==> src/rtl/adc_readout_pkg.sv <==
// ============================================================================
// Module      : adc_readout_pkg
// Description : Shared types, word layout and count constants for adc_readout.
// Revision    : 1.0 - initial release
// ============================================================================
`default_nettype none

package adc_readout_pkg;

    typedef enum logic [1:0] {
        ST_IDLE = 2'd0,
        ST_HOLD = 2'd1,
        ST_ACQ  = 2'd2
    } state_t;

    localparam int c_WORD_W     = 16;
    localparam int c_SAMPLE_W   = 12;
    localparam int c_CNT_W      = 9;
    localparam int c_BIT_FIRST  = 15;
    localparam int c_BIT_LAST   = 14;
    localparam int c_BIT_OR     = 13;
    localparam int c_SAMPLE_MSB = 11;
    localparam int c_SAMPLE_LSB = 0;

    // A programmed length of zero stands for a full 256-sample acquisition.
    localparam logic [c_CNT_W-1:0] c_LEN_ZERO_COUNT = 9'd256;

    function automatic logic [c_WORD_W-1:0] pack_word(
        input logic                  first,
        input logic                  last,
        input logic                  ovr,
        input logic [c_SAMPLE_W-1:0] sample
    );
        logic [c_WORD_W-1:0] w;
        w                            = '0;
        w[c_BIT_FIRST]               = first;
        w[c_BIT_LAST]                = last;
        w[c_BIT_OR]                  = ovr;
        w[c_SAMPLE_MSB:c_SAMPLE_LSB] = sample;
        return w;
    endfunction

    function automatic logic [c_CNT_W-1:0] load_count(input logic [7:0] len);
        return (len == 8'd0) ? c_LEN_ZERO_COUNT : {1'b0, len};
    endfunction

endpackage

`default_nettype wire

==> src/rtl/adc_readout_if.sv <==
// ============================================================================
// Module      : adc_readout_if
// Description : Valid/ready word stream leaving the ADC readout block.
// Revision    : 1.0 - initial release
// ============================================================================
`default_nettype none

interface adc_readout_if;
    import adc_readout_pkg::*;

    logic [c_WORD_W-1:0] dout;
    logic                dout_valid;
    logic                dout_ready;

    modport master (
        output dout,
        output dout_valid,
        input  dout_ready
    );

    modport slave (
        input  dout,
        input  dout_valid,
        output dout_ready
    );

endinterface

`default_nettype wire

==> src/rtl/adc_readout_sync_fifo.sv <==
// ============================================================================
// Module      : sync_fifo
// Description : Single-clock FIFO with full/empty flags; push and pop may share an edge.
// Revision    : 1.0 - initial release
// ============================================================================
`default_nettype none

module sync_fifo #(
    parameter int WIDTH = 16,
    parameter int DEPTH = 4
) (
    input  wire logic             clk,
    input  wire logic             reset_n,
    input  wire logic             push,
    input  wire logic [WIDTH-1:0] din,
    input  wire logic             pop,
    output logic      [WIDTH-1:0] dout,
    output logic                  full,
    output logic                  empty
);

    localparam int               c_AW    = $clog2(DEPTH);
    localparam logic [c_AW:0]    c_DEPTH = (c_AW + 1)'(DEPTH);

    logic [WIDTH-1:0] r_mem [DEPTH];
    logic [c_AW-1:0]  r_wr_ptr;
    logic [c_AW-1:0]  r_rd_ptr;
    logic [c_AW:0]    r_count;
    logic             w_pop_ok;
    logic             w_push_ok;

    assign full      = (r_count == c_DEPTH);
    assign empty     = (r_count == '0);
    assign w_pop_ok  = pop && !empty;
    // A full FIFO still accepts a push when a word leaves on the same edge.
    assign w_push_ok = push && (!full || w_pop_ok);

    always_ff @(posedge clk) begin
        if (!reset_n) begin
            r_wr_ptr <= '0;
            r_rd_ptr <= '0;
            r_count  <= '0;
        end else begin
            if (w_push_ok) r_wr_ptr <= r_wr_ptr + 1'b1;
            if (w_pop_ok)  r_rd_ptr <= r_rd_ptr + 1'b1;
            case ({w_push_ok, w_pop_ok})
                2'b10:   r_count <= r_count + 1'b1;
                2'b01:   r_count <= r_count - 1'b1;
                default: r_count <= r_count;
            endcase
        end
    end

    always_ff @(posedge clk) begin
        if (w_push_ok) r_mem[r_wr_ptr] <= din;
    end

    // Gated so the output reads zero whenever nothing is queued.
    assign dout = empty ? '0 : r_mem[r_rd_ptr];

endmodule

`default_nettype wire

==> src/rtl/adc_readout.sv <==
// ============================================================================
// Module      : adc_readout
// Description : Triggered ADC acquisition with holdoff, flagged words and output FIFO.
// Revision    : 1.0 - initial release
// ============================================================================
`default_nettype none

module adc_readout
    import adc_readout_pkg::*;
#(
    parameter int DW         = 12,
    parameter int FIFO_DEPTH = 4
) (
    input  wire logic          clk,
    input  wire logic          reset_n,
    input  wire logic          adcsync,
    input  wire logic [DW-1:0] adc_data,
    input  wire logic          adc_or,
    input  wire logic          start,
    input  wire logic          abort,
    input  wire logic [7:0]    holdoff,
    input  wire logic [7:0]    length,
    output logic               busy,
    output logic               overflow,
    adc_readout_if.master      stream
);

    state_t               r_state;
    state_t               w_state_nxt;
    logic [7:0]           r_hold_cnt;
    logic [7:0]           w_hold_nxt;
    logic [c_CNT_W-1:0]   r_remain;
    logic [c_CNT_W-1:0]   w_remain_nxt;
    logic                 r_first;
    logic                 w_first_nxt;
    logic                 r_overflow;
    logic                 w_push;
    logic                 w_drop;
    logic                 w_pop;
    logic [c_SAMPLE_W-1:0] w_sample;
    logic [c_WORD_W-1:0]  w_word;
    logic [c_WORD_W-1:0]  w_fifo_dout;
    logic                 w_fifo_full;
    logic                 w_fifo_empty;

    if (DW >= c_SAMPLE_W) begin : g_sample_wide
        assign w_sample = adc_data[c_SAMPLE_W-1:0];
    end else begin : g_sample_narrow
        assign w_sample = {{(c_SAMPLE_W - DW){1'b0}}, adc_data};
    end

    assign w_word = pack_word(r_first, (r_remain == 9'd1), adc_or, w_sample);
    assign w_pop  = !w_fifo_empty && stream.dout_ready;
    // A sample is lost only when the FIFO is full and nothing drains this edge.
    assign w_drop = w_push && w_fifo_full && !w_pop;

    always_ff @(posedge clk) begin
        if (!reset_n) begin
            r_state    <= ST_IDLE;
            r_hold_cnt <= '0;
            r_remain   <= '0;
            r_first    <= 1'b0;
            r_overflow <= 1'b0;
        end else begin
            r_state    <= w_state_nxt;
            r_hold_cnt <= w_hold_nxt;
            r_remain   <= w_remain_nxt;
            r_first    <= w_first_nxt;
            r_overflow <= r_overflow | w_drop;
        end
    end

    always_comb begin
        w_state_nxt  = r_state;
        w_hold_nxt   = r_hold_cnt;
        w_remain_nxt = r_remain;
        w_first_nxt  = r_first;
        w_push       = 1'b0;
        case (r_state)
            ST_IDLE: begin
                if (start) begin
                    w_first_nxt  = 1'b1;
                    w_hold_nxt   = holdoff;
                    w_remain_nxt = load_count(length);
                    w_state_nxt  = (holdoff == 8'd0) ? ST_ACQ : ST_HOLD;
                end
            end
            ST_HOLD: begin
                if (abort) begin
                    w_state_nxt  = ST_IDLE;
                    w_hold_nxt   = '0;
                    w_remain_nxt = '0;
                end else if (adcsync) begin
                    w_hold_nxt = r_hold_cnt - 8'd1;
                    if (r_hold_cnt == 8'd1) w_state_nxt = ST_ACQ;
                end
            end
            ST_ACQ: begin
                if (abort) begin
                    w_state_nxt  = ST_IDLE;
                    w_remain_nxt = '0;
                end else if (adcsync) begin
                    w_push       = 1'b1;
                    w_remain_nxt = r_remain - 9'd1;
                    // The first flag stays armed until a word actually lands in the FIFO.
                    if (!w_drop) w_first_nxt = 1'b0;
                    if (r_remain == 9'd1) w_state_nxt = ST_IDLE;
                end
            end
            default: w_state_nxt = ST_IDLE;
        endcase
    end

    sync_fifo #(
        .WIDTH (c_WORD_W),
        .DEPTH (FIFO_DEPTH)
    ) u_fifo (
        .clk     (clk),
        .reset_n (reset_n),
        .push    (w_push),
        .din     (w_word),
        .pop     (w_pop),
        .dout    (w_fifo_dout),
        .full    (w_fifo_full),
        .empty   (w_fifo_empty)
    );

    assign stream.dout       = w_fifo_dout;
    assign stream.dout_valid = !w_fifo_empty;
    assign busy              = (r_state != ST_IDLE);
    assign overflow          = r_overflow;

endmodule

`default_nettype wire

==> src/flat_wrapper.sv <==
// flat-port wrapper written by rule: the top's interface ports become plain ports
module adc_readout_flat import adc_readout_pkg::*;
#(
    parameter int DW         = 12,
    parameter int FIFO_DEPTH = 4
)
  (clk, reset_n, adcsync, adc_data, adc_or, start, abort, holdoff, length, busy, overflow, stream_dout, stream_dout_valid, stream_dout_ready);
  adc_readout_if stream_i ();
  input  wire logic clk;
  input  wire logic reset_n;
  input  wire logic adcsync;
  input  wire logic [DW-1:0] adc_data;
  input  wire logic adc_or;
  input  wire logic start;
  input  wire logic abort;
  input  wire logic [7:0] holdoff;
  input  wire logic [7:0] length;
  output logic busy;
  output logic overflow;
  output wire logic [$bits(stream_i.dout)-1:0] stream_dout;
  output wire logic [$bits(stream_i.dout_valid)-1:0] stream_dout_valid;
  input wire logic [$bits(stream_i.dout_ready)-1:0] stream_dout_ready;
  assign stream_dout = stream_i.dout;
  assign stream_dout_valid = stream_i.dout_valid;
  assign stream_i.dout_ready = stream_dout_ready;
  adc_readout #(.DW(DW), .FIFO_DEPTH(FIFO_DEPTH)) u_core (.clk(clk), .reset_n(reset_n), .adcsync(adcsync), .adc_data(adc_data), .adc_or(adc_or), .start(start), .abort(abort), .holdoff(holdoff), .length(length), .busy(busy), .overflow(overflow), .stream(stream_i));
endmodule
==> config.mk <==
export PLATFORM = asap7
export DESIGN_NAME = adc_readout_flat
export DESIGN_NICKNAME = d
export VERILOG_FILES = /design/src/rtl/adc_readout_pkg.sv /design/src/rtl/adc_readout_if.sv /design/src/rtl/adc_readout_sync_fifo.sv /design/src/rtl/adc_readout.sv /design/src/flat_wrapper.sv
export SDC_FILE = /design/constraint.sdc
export NUM_CORES = 1
export LEC_CHECK = 0
export BUFFER_PORTS_ARGS = -buffer_cell BUFx2_ASAP7_75t_R
export CORE_MARGIN = 0.75
export CORE_UTILIZATION = 30
export CORNER = TC
export DETAILED_ROUTE_END_ITERATION = 8
export HOLD_SLACK_MARGIN = 15.0
export SYNTH_ARGS = -nofsm -noshare
export SYNTH_HDL_FRONTEND = slang
export SYNTH_SLANG_ARGS = --single-unit
==> constraint.sdc <==
# times in ps, capacitances in fF
create_clock -name clk -period 360 [get_ports clk]
set_clock_uncertainty 15 [all_clocks]
set_input_delay 54 -clock clk [delete_from_list [all_inputs] [get_ports clk]]
set_output_delay 54 -clock clk [all_outputs]
set_load 5 [all_outputs]
### Word level (Yosys, flattened, before mapping)

Memory sizes are Yosys's and may differ from the RTL's. A register that Yosys moved wholly into a read port is not among the register bits.
Cells that the tools add are included.

| operators by class | value |
|---|---|
| $add $sub $neg | 6 |
| equality and inequality tests | 16 |
| bitwise gates (word level) | 1 |
| muxes and demuxes | 33 |
| reductions and logical operators | 22 |

Operators with widths:

| operator | number |
|---|---|
| 9-bit 2-to-1 mux | 5 |
| 9-bit one-hot mux with 3 select lines | 1 |
| 8-bit 2-to-1 mux | 3 |
| 2-bit 2-to-1 mux | 10 |
| 8-bit zero test | 2 |
| 16-bit 2-to-1 mux | 1 |
| 8-bit one-hot mux with 2 select lines | 1 |
| 2-bit inequality test, second input constant | 5 |
| 5-bit AND reduction | 2 |
| 9-bit by 1-bit == test with 1-bit output, second input constant | 1 |
| 1-bit 2-to-1 mux | 9 |
| 3-bit inequality test, second input constant | 3 |
| 9-bit by 1-bit subtractor with 9-bit output, second input constant | 1 |
| 8-bit by 1-bit == test with 1-bit output, second input constant | 1 |
| 2-bit nonzero test | 4 |
| 8-bit by 1-bit subtractor with 8-bit output, second input constant | 1 |
| 2-bit one-hot mux with 3 select lines | 1 |
| 3-bit one-hot mux with 2 select lines | 1 |
| 1-bit logical AND | 5 |
| 2-bit by 1-bit adder with 2-bit output, second input constant | 2 |
| 2-bit by 1-bit == test with 1-bit output, second input constant | 2 |
| 2-bit == test, second input constant | 2 |
| 4-bit AND reduction | 1 |
| 3-bit by 1-bit adder with 3-bit output, second input constant | 1 |
| 11 further kinds | 13 |

| storage, ports and cells | value |
|---|---|
| memory bits (writable) | 60 |
| bits in registers | 28 |
| output and inout bits | 19 |
| input bits | 35 |
| logic and storage cells | 87 |
| memories kept | 1 |

Memories:

| name | words | width | rd ports | clocked after Yosys merged registers in | write ports | RTL line | source |
|---|---|---|---|---|---|---|---|
| u_core.u_fifo.r_mem | 4 | 15 | 1 | 1 | 1 | adc_readout_sync_fifo.sv:25 | `logic [WIDTH-1:0] r_mem [DEPTH];` |

### Depth between registers and ports, before layout

| logic depth | value |
|---|---|
| word-level depth | 9 |
| mapped depth | 7 |
| mapped depth without buffers | 5 |

### By module

Synthesis repeated with hierarchy kept, for this count alone.

| unflattened totals | value |
|---|---|
| cells, all modules | 573 |
| area total of the unflattened synthesis | 71.821 sq um |

By module, submodules not included:

| module | cells an instance | area an instance (sq um) | instances | seq. area each (sq um) |
|---|---|---|---|---|
| sync_fifo | 402 | 50.593 | 1 | 21.287 |
| adc_readout | 171 | 21.228 | 1 | 6.124 |

### Worst setup path after synthesis

No wires, ideal clock.

| timing path | value |
|---|---|
| path type | reg2reg |
| start | reg u_core.r_state[0] |
| end | mem u_core.u_fifo.r_mem[3][14] in the netlist's numbering |
| buffers on the path | 2 |
| stages on the path, launching flop included | 8 |
| data arrival time | 249.9 ps |
| slack | 77.3 ps |
| required time | 327.2 ps |
| cell sequence | DFFHQNx1 > INVx2 > OR4x1 > BUFx3 > OR4x2 > BUFx6f > NAND2x1 > OA21x2 |

| between the ends | value |
|---|---|
| longest elaborated chain between the ends | 5 |

RTL lines:

| what | RTL line | source |
|---|---|---|
| start: declaration | adc_readout.sv:28 | `state_t r_state;` |
| start signal: assignment | adc_readout.sv:65 | `r_state <= w_state_nxt;` |
| 2-bit == test | adc_readout.sv:79 | `case (r_state)` |
| 1-bit 2-to-1 mux | adc_readout.sv:79 |  |
| 1-bit logical AND | adc_readout_sync_fifo.sv:36 | `assign w_push_ok = push && (!full \|\| w_pop_ok);` |
| 1-bit 2-to-1 mux | adc_readout_sync_fifo.sv:55 | `if (w_push_ok) r_mem[r_wr_ptr] <= din;` |
| 1-bit 2-to-1 mux (implied by the code) | adc_readout_sync_fifo.sv:55 |  |
| end: declaration | adc_readout_sync_fifo.sv:25 |  |

No other way between the ends.

==> results_dict.tcl <==
set metrics [dict create \
    critPathKind "flop to output port" \
    mappedNetlistNets 562 \
    fill_cells 1057 \
    rsz0062_at_grt "no" \
    synth_seq_cells 90 \
    die_w_um 16.4 \
    io_buffer_count 52 \
    maxSlewViolCount 0 \
    chipHeight_um 16.4 \
    detailedRoute.firstPassIterationCount 4 \
    worst_path_largest_cell_delay_ps 67 \
    synth_async_sr_flop_share_pct 0 \
    crit_path_top_delay_cell "DFFHQNx2_ASAP7_75t_R" \
    whs_path_depth 5 \
    nets 636 \
    timing.final.setup_violations 0 \
    synthesis.area_per_instance_um2 0.127 \
    globalRouteOverflowTotal 0 \
    yosysWarnings 1 \
    starting_utilization_of_the_core_area_pct 30.2 \
    synth_area_um2 66.8 \
    io-pin-count 54 \
    clock_latency_late_sink_ps 67 \
    status "finished clean" \
    worst-r2r-setup-slack_ps 50 \
    synth.top_cells.by_area "DFFHQNx1_ASAP7_75t_R (39%), NAND2x1_ASAP7_75t_R (12%), OA21x2_ASAP7_75t_R (11%)" \
    clock_tree.buffer_depth 2 \
    worst_pin_slew_ps 106 \
    relSlewSlack_pct 67.0 \
    drc 0 \
    ys_dominant_reg_cell "DFFHQNx1_ASAP7_75t_R" \
    layout.cells.most_common "NAND2x1_ASAP7_75t_R" \
    achievable-frequency_ghz 2.88 \
    core-area_um2 221 \
    clock-root-buffer "BUFx4_ASAP7_75t_R" \
    hold_start "holdoff[6]" \
    dieArea_um2 270 \
    final_cell_mix "NAND2x1_ASAP7_75t_R (90), DFFHQNx1_ASAP7_75t_R (89), BUFx2_ASAP7_75t_R (87)" \
    row_count 55 \
    gr-usage-all-layers_pct 5.91 \
    final.period_utilization_pct 96.5 \
    num_antenna_cells 0 \
    worstReg2RegEnd "u_core.u_fifo.r_mem[3][1]" \
    worst_r2r_startpoint "u_core.r_state[0]" \
    vias 4795 \
    r2r_cells 6 \
    grt_pass1_wl_mm 2.08 \
    cp_data_required_time_ps 291 \
    multiInputGateArea_um2 35.3 \
    count_of_mapped_cells_out_of_synthesis 527 \
    path_max_fanout 36 \
    finalHoldViolCount 0 \
    drive_above_1_share_pct 41.3 \
    first_iter_violations 87 \
    worstHoldEndpoint "u_core.r_hold_cnt[6]" \
    synth_largest_area_cell "DFFHQNx1_ASAP7_75t_R" \
    area.growth.synth_to_final_pct 16.0 \
    maximum_number_of_pins_on_one_net_before_global_route_repair 37 \
    drt_wl_total_mm 1.26 \
    finalCriticalPeriod_ps 348 \
    via_per_inst 6.70 \
    cts.sinks 90 \
    fin_setup_tns_ps 0 \
    ir_drop_mv 4.39 \
    cp_cell_sequence "BUFx10, NAND2x1, OA211x2, OA21x2, BUFx2" \
    hold_path_class "input port to flop" \
    gp_congestion 0.510 \
    ant_nets 0 \
    dpl.hpwl_um 851 \
    cts_inserted_buffers 9 \
    power_leakage_nw 67.9 \
    regArea_um2 26.3 \
    total_power_mw 1.30 \
    pwr_dens_nw_per_um2 16800 \
    worstSetupEndpointType "output port" \
    share_of_synthesized_area_occupied_by_flip_flops_and_latches_pct 39.3 \
    cp-start-kind "flop" \
    tritoncts_clock_tree "built" \
    clkTransAtPathRegs_ps 29 \
    data_arrival_time_of_the_critical_path_ps 279 \
    ctsHtreeMaxLevel 3 \
    grt_pass1_vias 4598 \
    synthDominantCellAreaShare_pct 39.3 \
    netlist-cell-type-count 36 \
    drv.max_cap_violation_count 0 \
    routedWlPerCell_um 1.76 \
]
[registers in the layout, summed over array words and instances (netlist names), named ones only]
name / count
u_core.overflow: 1
u_core.u_fifo.r_count: 3
u_core.r_remain: 9
u_core.r_first: 1
u_core.r_hold_cnt: 8
u_core.r_state: 2
u_core.u_fifo.r_mem: 60
u_core.u_fifo.r_rd_ptr: 2
u_core.u_fifo.r_wr_ptr: 2
[through the flow]
step	hold slack (ps)	instances	setup WS (ps)	utilization (%)	instance area (um^2)
after global placement	50.5	665	46.1	32.6	72.2
after CTS	19.7	716	3.54	35.0	77.5
after floorplan	47.2	527	77.3	-	66.8
after global routing	18.4	716	1.95	35.0	77.5
final	22.2	716	12.5	35.0	77.5
after detailed placement	50.2	665	41.9	32.6	72.2
[worst max-delay path by stage]
stage / from / slack (ps) / end / cells after the start
floorplan: u_core.r_state[0] / 77 / u_core.u_fifo.r_mem[3][14] / 7
global placement: adcsync / 46 / u_core.u_fifo.r_mem[3][9] / 7
CTS: flop / 4 / stream_dout[3] / 4
detailed placement: adcsync / 42 / u_core.u_fifo.r_mem[3][8] / 7
finish: flop / 12 / stream_dout[4] / 5
global route: flop / 2 / stream_dout[2] / 5
[what timing repair did]
action                                  CTS  global route
pin swaps                                 0             0
gates resized for setup                   0             2
setup buffers                             1             0
endpoints found under the setup margin   13            15
hold endpoints to repair                 60             0
cloned                                    0             0
hold buffers                             34             0
[synthesized netlist by cell type (2+ instances only)]
| cell | instances |
|---|---|
| AND3x1_ASAP7_75t_R | 13 |
| OR3x1_ASAP7_75t_R | 4 |
| AO32x1_ASAP7_75t_R | 10 |
| BUFx2_ASAP7_75t_R | 22 |
| AO221x1_ASAP7_75t_R | 4 |
| XNOR2x2_ASAP7_75t_R | 3 |
| BUFx3_ASAP7_75t_R | 8 |
| OAI22x1_ASAP7_75t_R | 2 |
| DFFHQNx1_ASAP7_75t_R | 90 |
| AOI22x1_ASAP7_75t_R | 3 |
| OA221x2_ASAP7_75t_R | 2 |
| OR4x1_ASAP7_75t_R | 8 |
| OR2x2_ASAP7_75t_R | 5 |
| OAI21x1_ASAP7_75t_R | 5 |
| INVx1_ASAP7_75t_R | 54 |
| AND5x1_ASAP7_75t_R | 3 |
| AO22x1_ASAP7_75t_R | 5 |
| AO21x1_ASAP7_75t_R | 27 |
| AOI21x1_ASAP7_75t_R | 6 |
| AND4x1_ASAP7_75t_R | 10 |
| OA211x2_ASAP7_75t_R | 37 |
| AND2x2_ASAP7_75t_R | 13 |
| NOR2x1_ASAP7_75t_R | 19 |
| OA21x2_ASAP7_75t_R | 70 |
| NAND2x1_ASAP7_75t_R | 90 |
| BUFx4f_ASAP7_75t_R | 2 |
| BUFx6f_ASAP7_75t_R | 2 |
| AOI211x1_ASAP7_75t_R | 2 |
[routing by layer]
layer  routed length (um)  GRT usage [%]  vias up
M4                    110           2.50       17
M5                     22           1.14        0
M3                    614           11.7      225
M6                      0              0        0
M1                      -              -     1968
M7                      0              0        -
M2                    515           13.5     2585
[layout make-up]
| cell class | count | share of cell area (%) |
|---|---|---|
| clock buffer | 12 | 2.41 |
| clock inverter | 4 | 1.07 |
| inverter | 55 | 3.14 |
| multi-input combinational | 347 | 45.5 |
| sequential | 90 | 33.9 |
| tap | 110 | 4.14 |
| tie | 1 | 0.0564 |
| timing repair buffer | 97 | 9.78 |
[worst max-delay path: cells and delay by family (launching register included)]
family	cells	cell delay, ps
buffers and inverters	2	63
AND/OR/NAND/NOR	1	13
AO/OA/AOI/OAI	2	61
flip-flops	1	67
[logic make-up after synthesis]
family | after synthesis | share of synthesized area [%]
AO/OA/AOI/OAI | 174 | 28.7
XOR/XNOR | 4 | 0.960
buffers and inverters | 89 | 7.85
flip-flops | 90 | 39.3
other | 1 | 0.0654
AND/OR/NAND/NOR | 169 | 23.1
[report_power, final]
group          switching [mW]  leakage, nW  internal (mW)  total [mW]
clock                   0.112         3.09          0.110       0.222
sequential             0.0667         20.1          0.420       0.486
combinational           0.290         44.8          0.305       0.595
(Power assumes the default switching activity.)
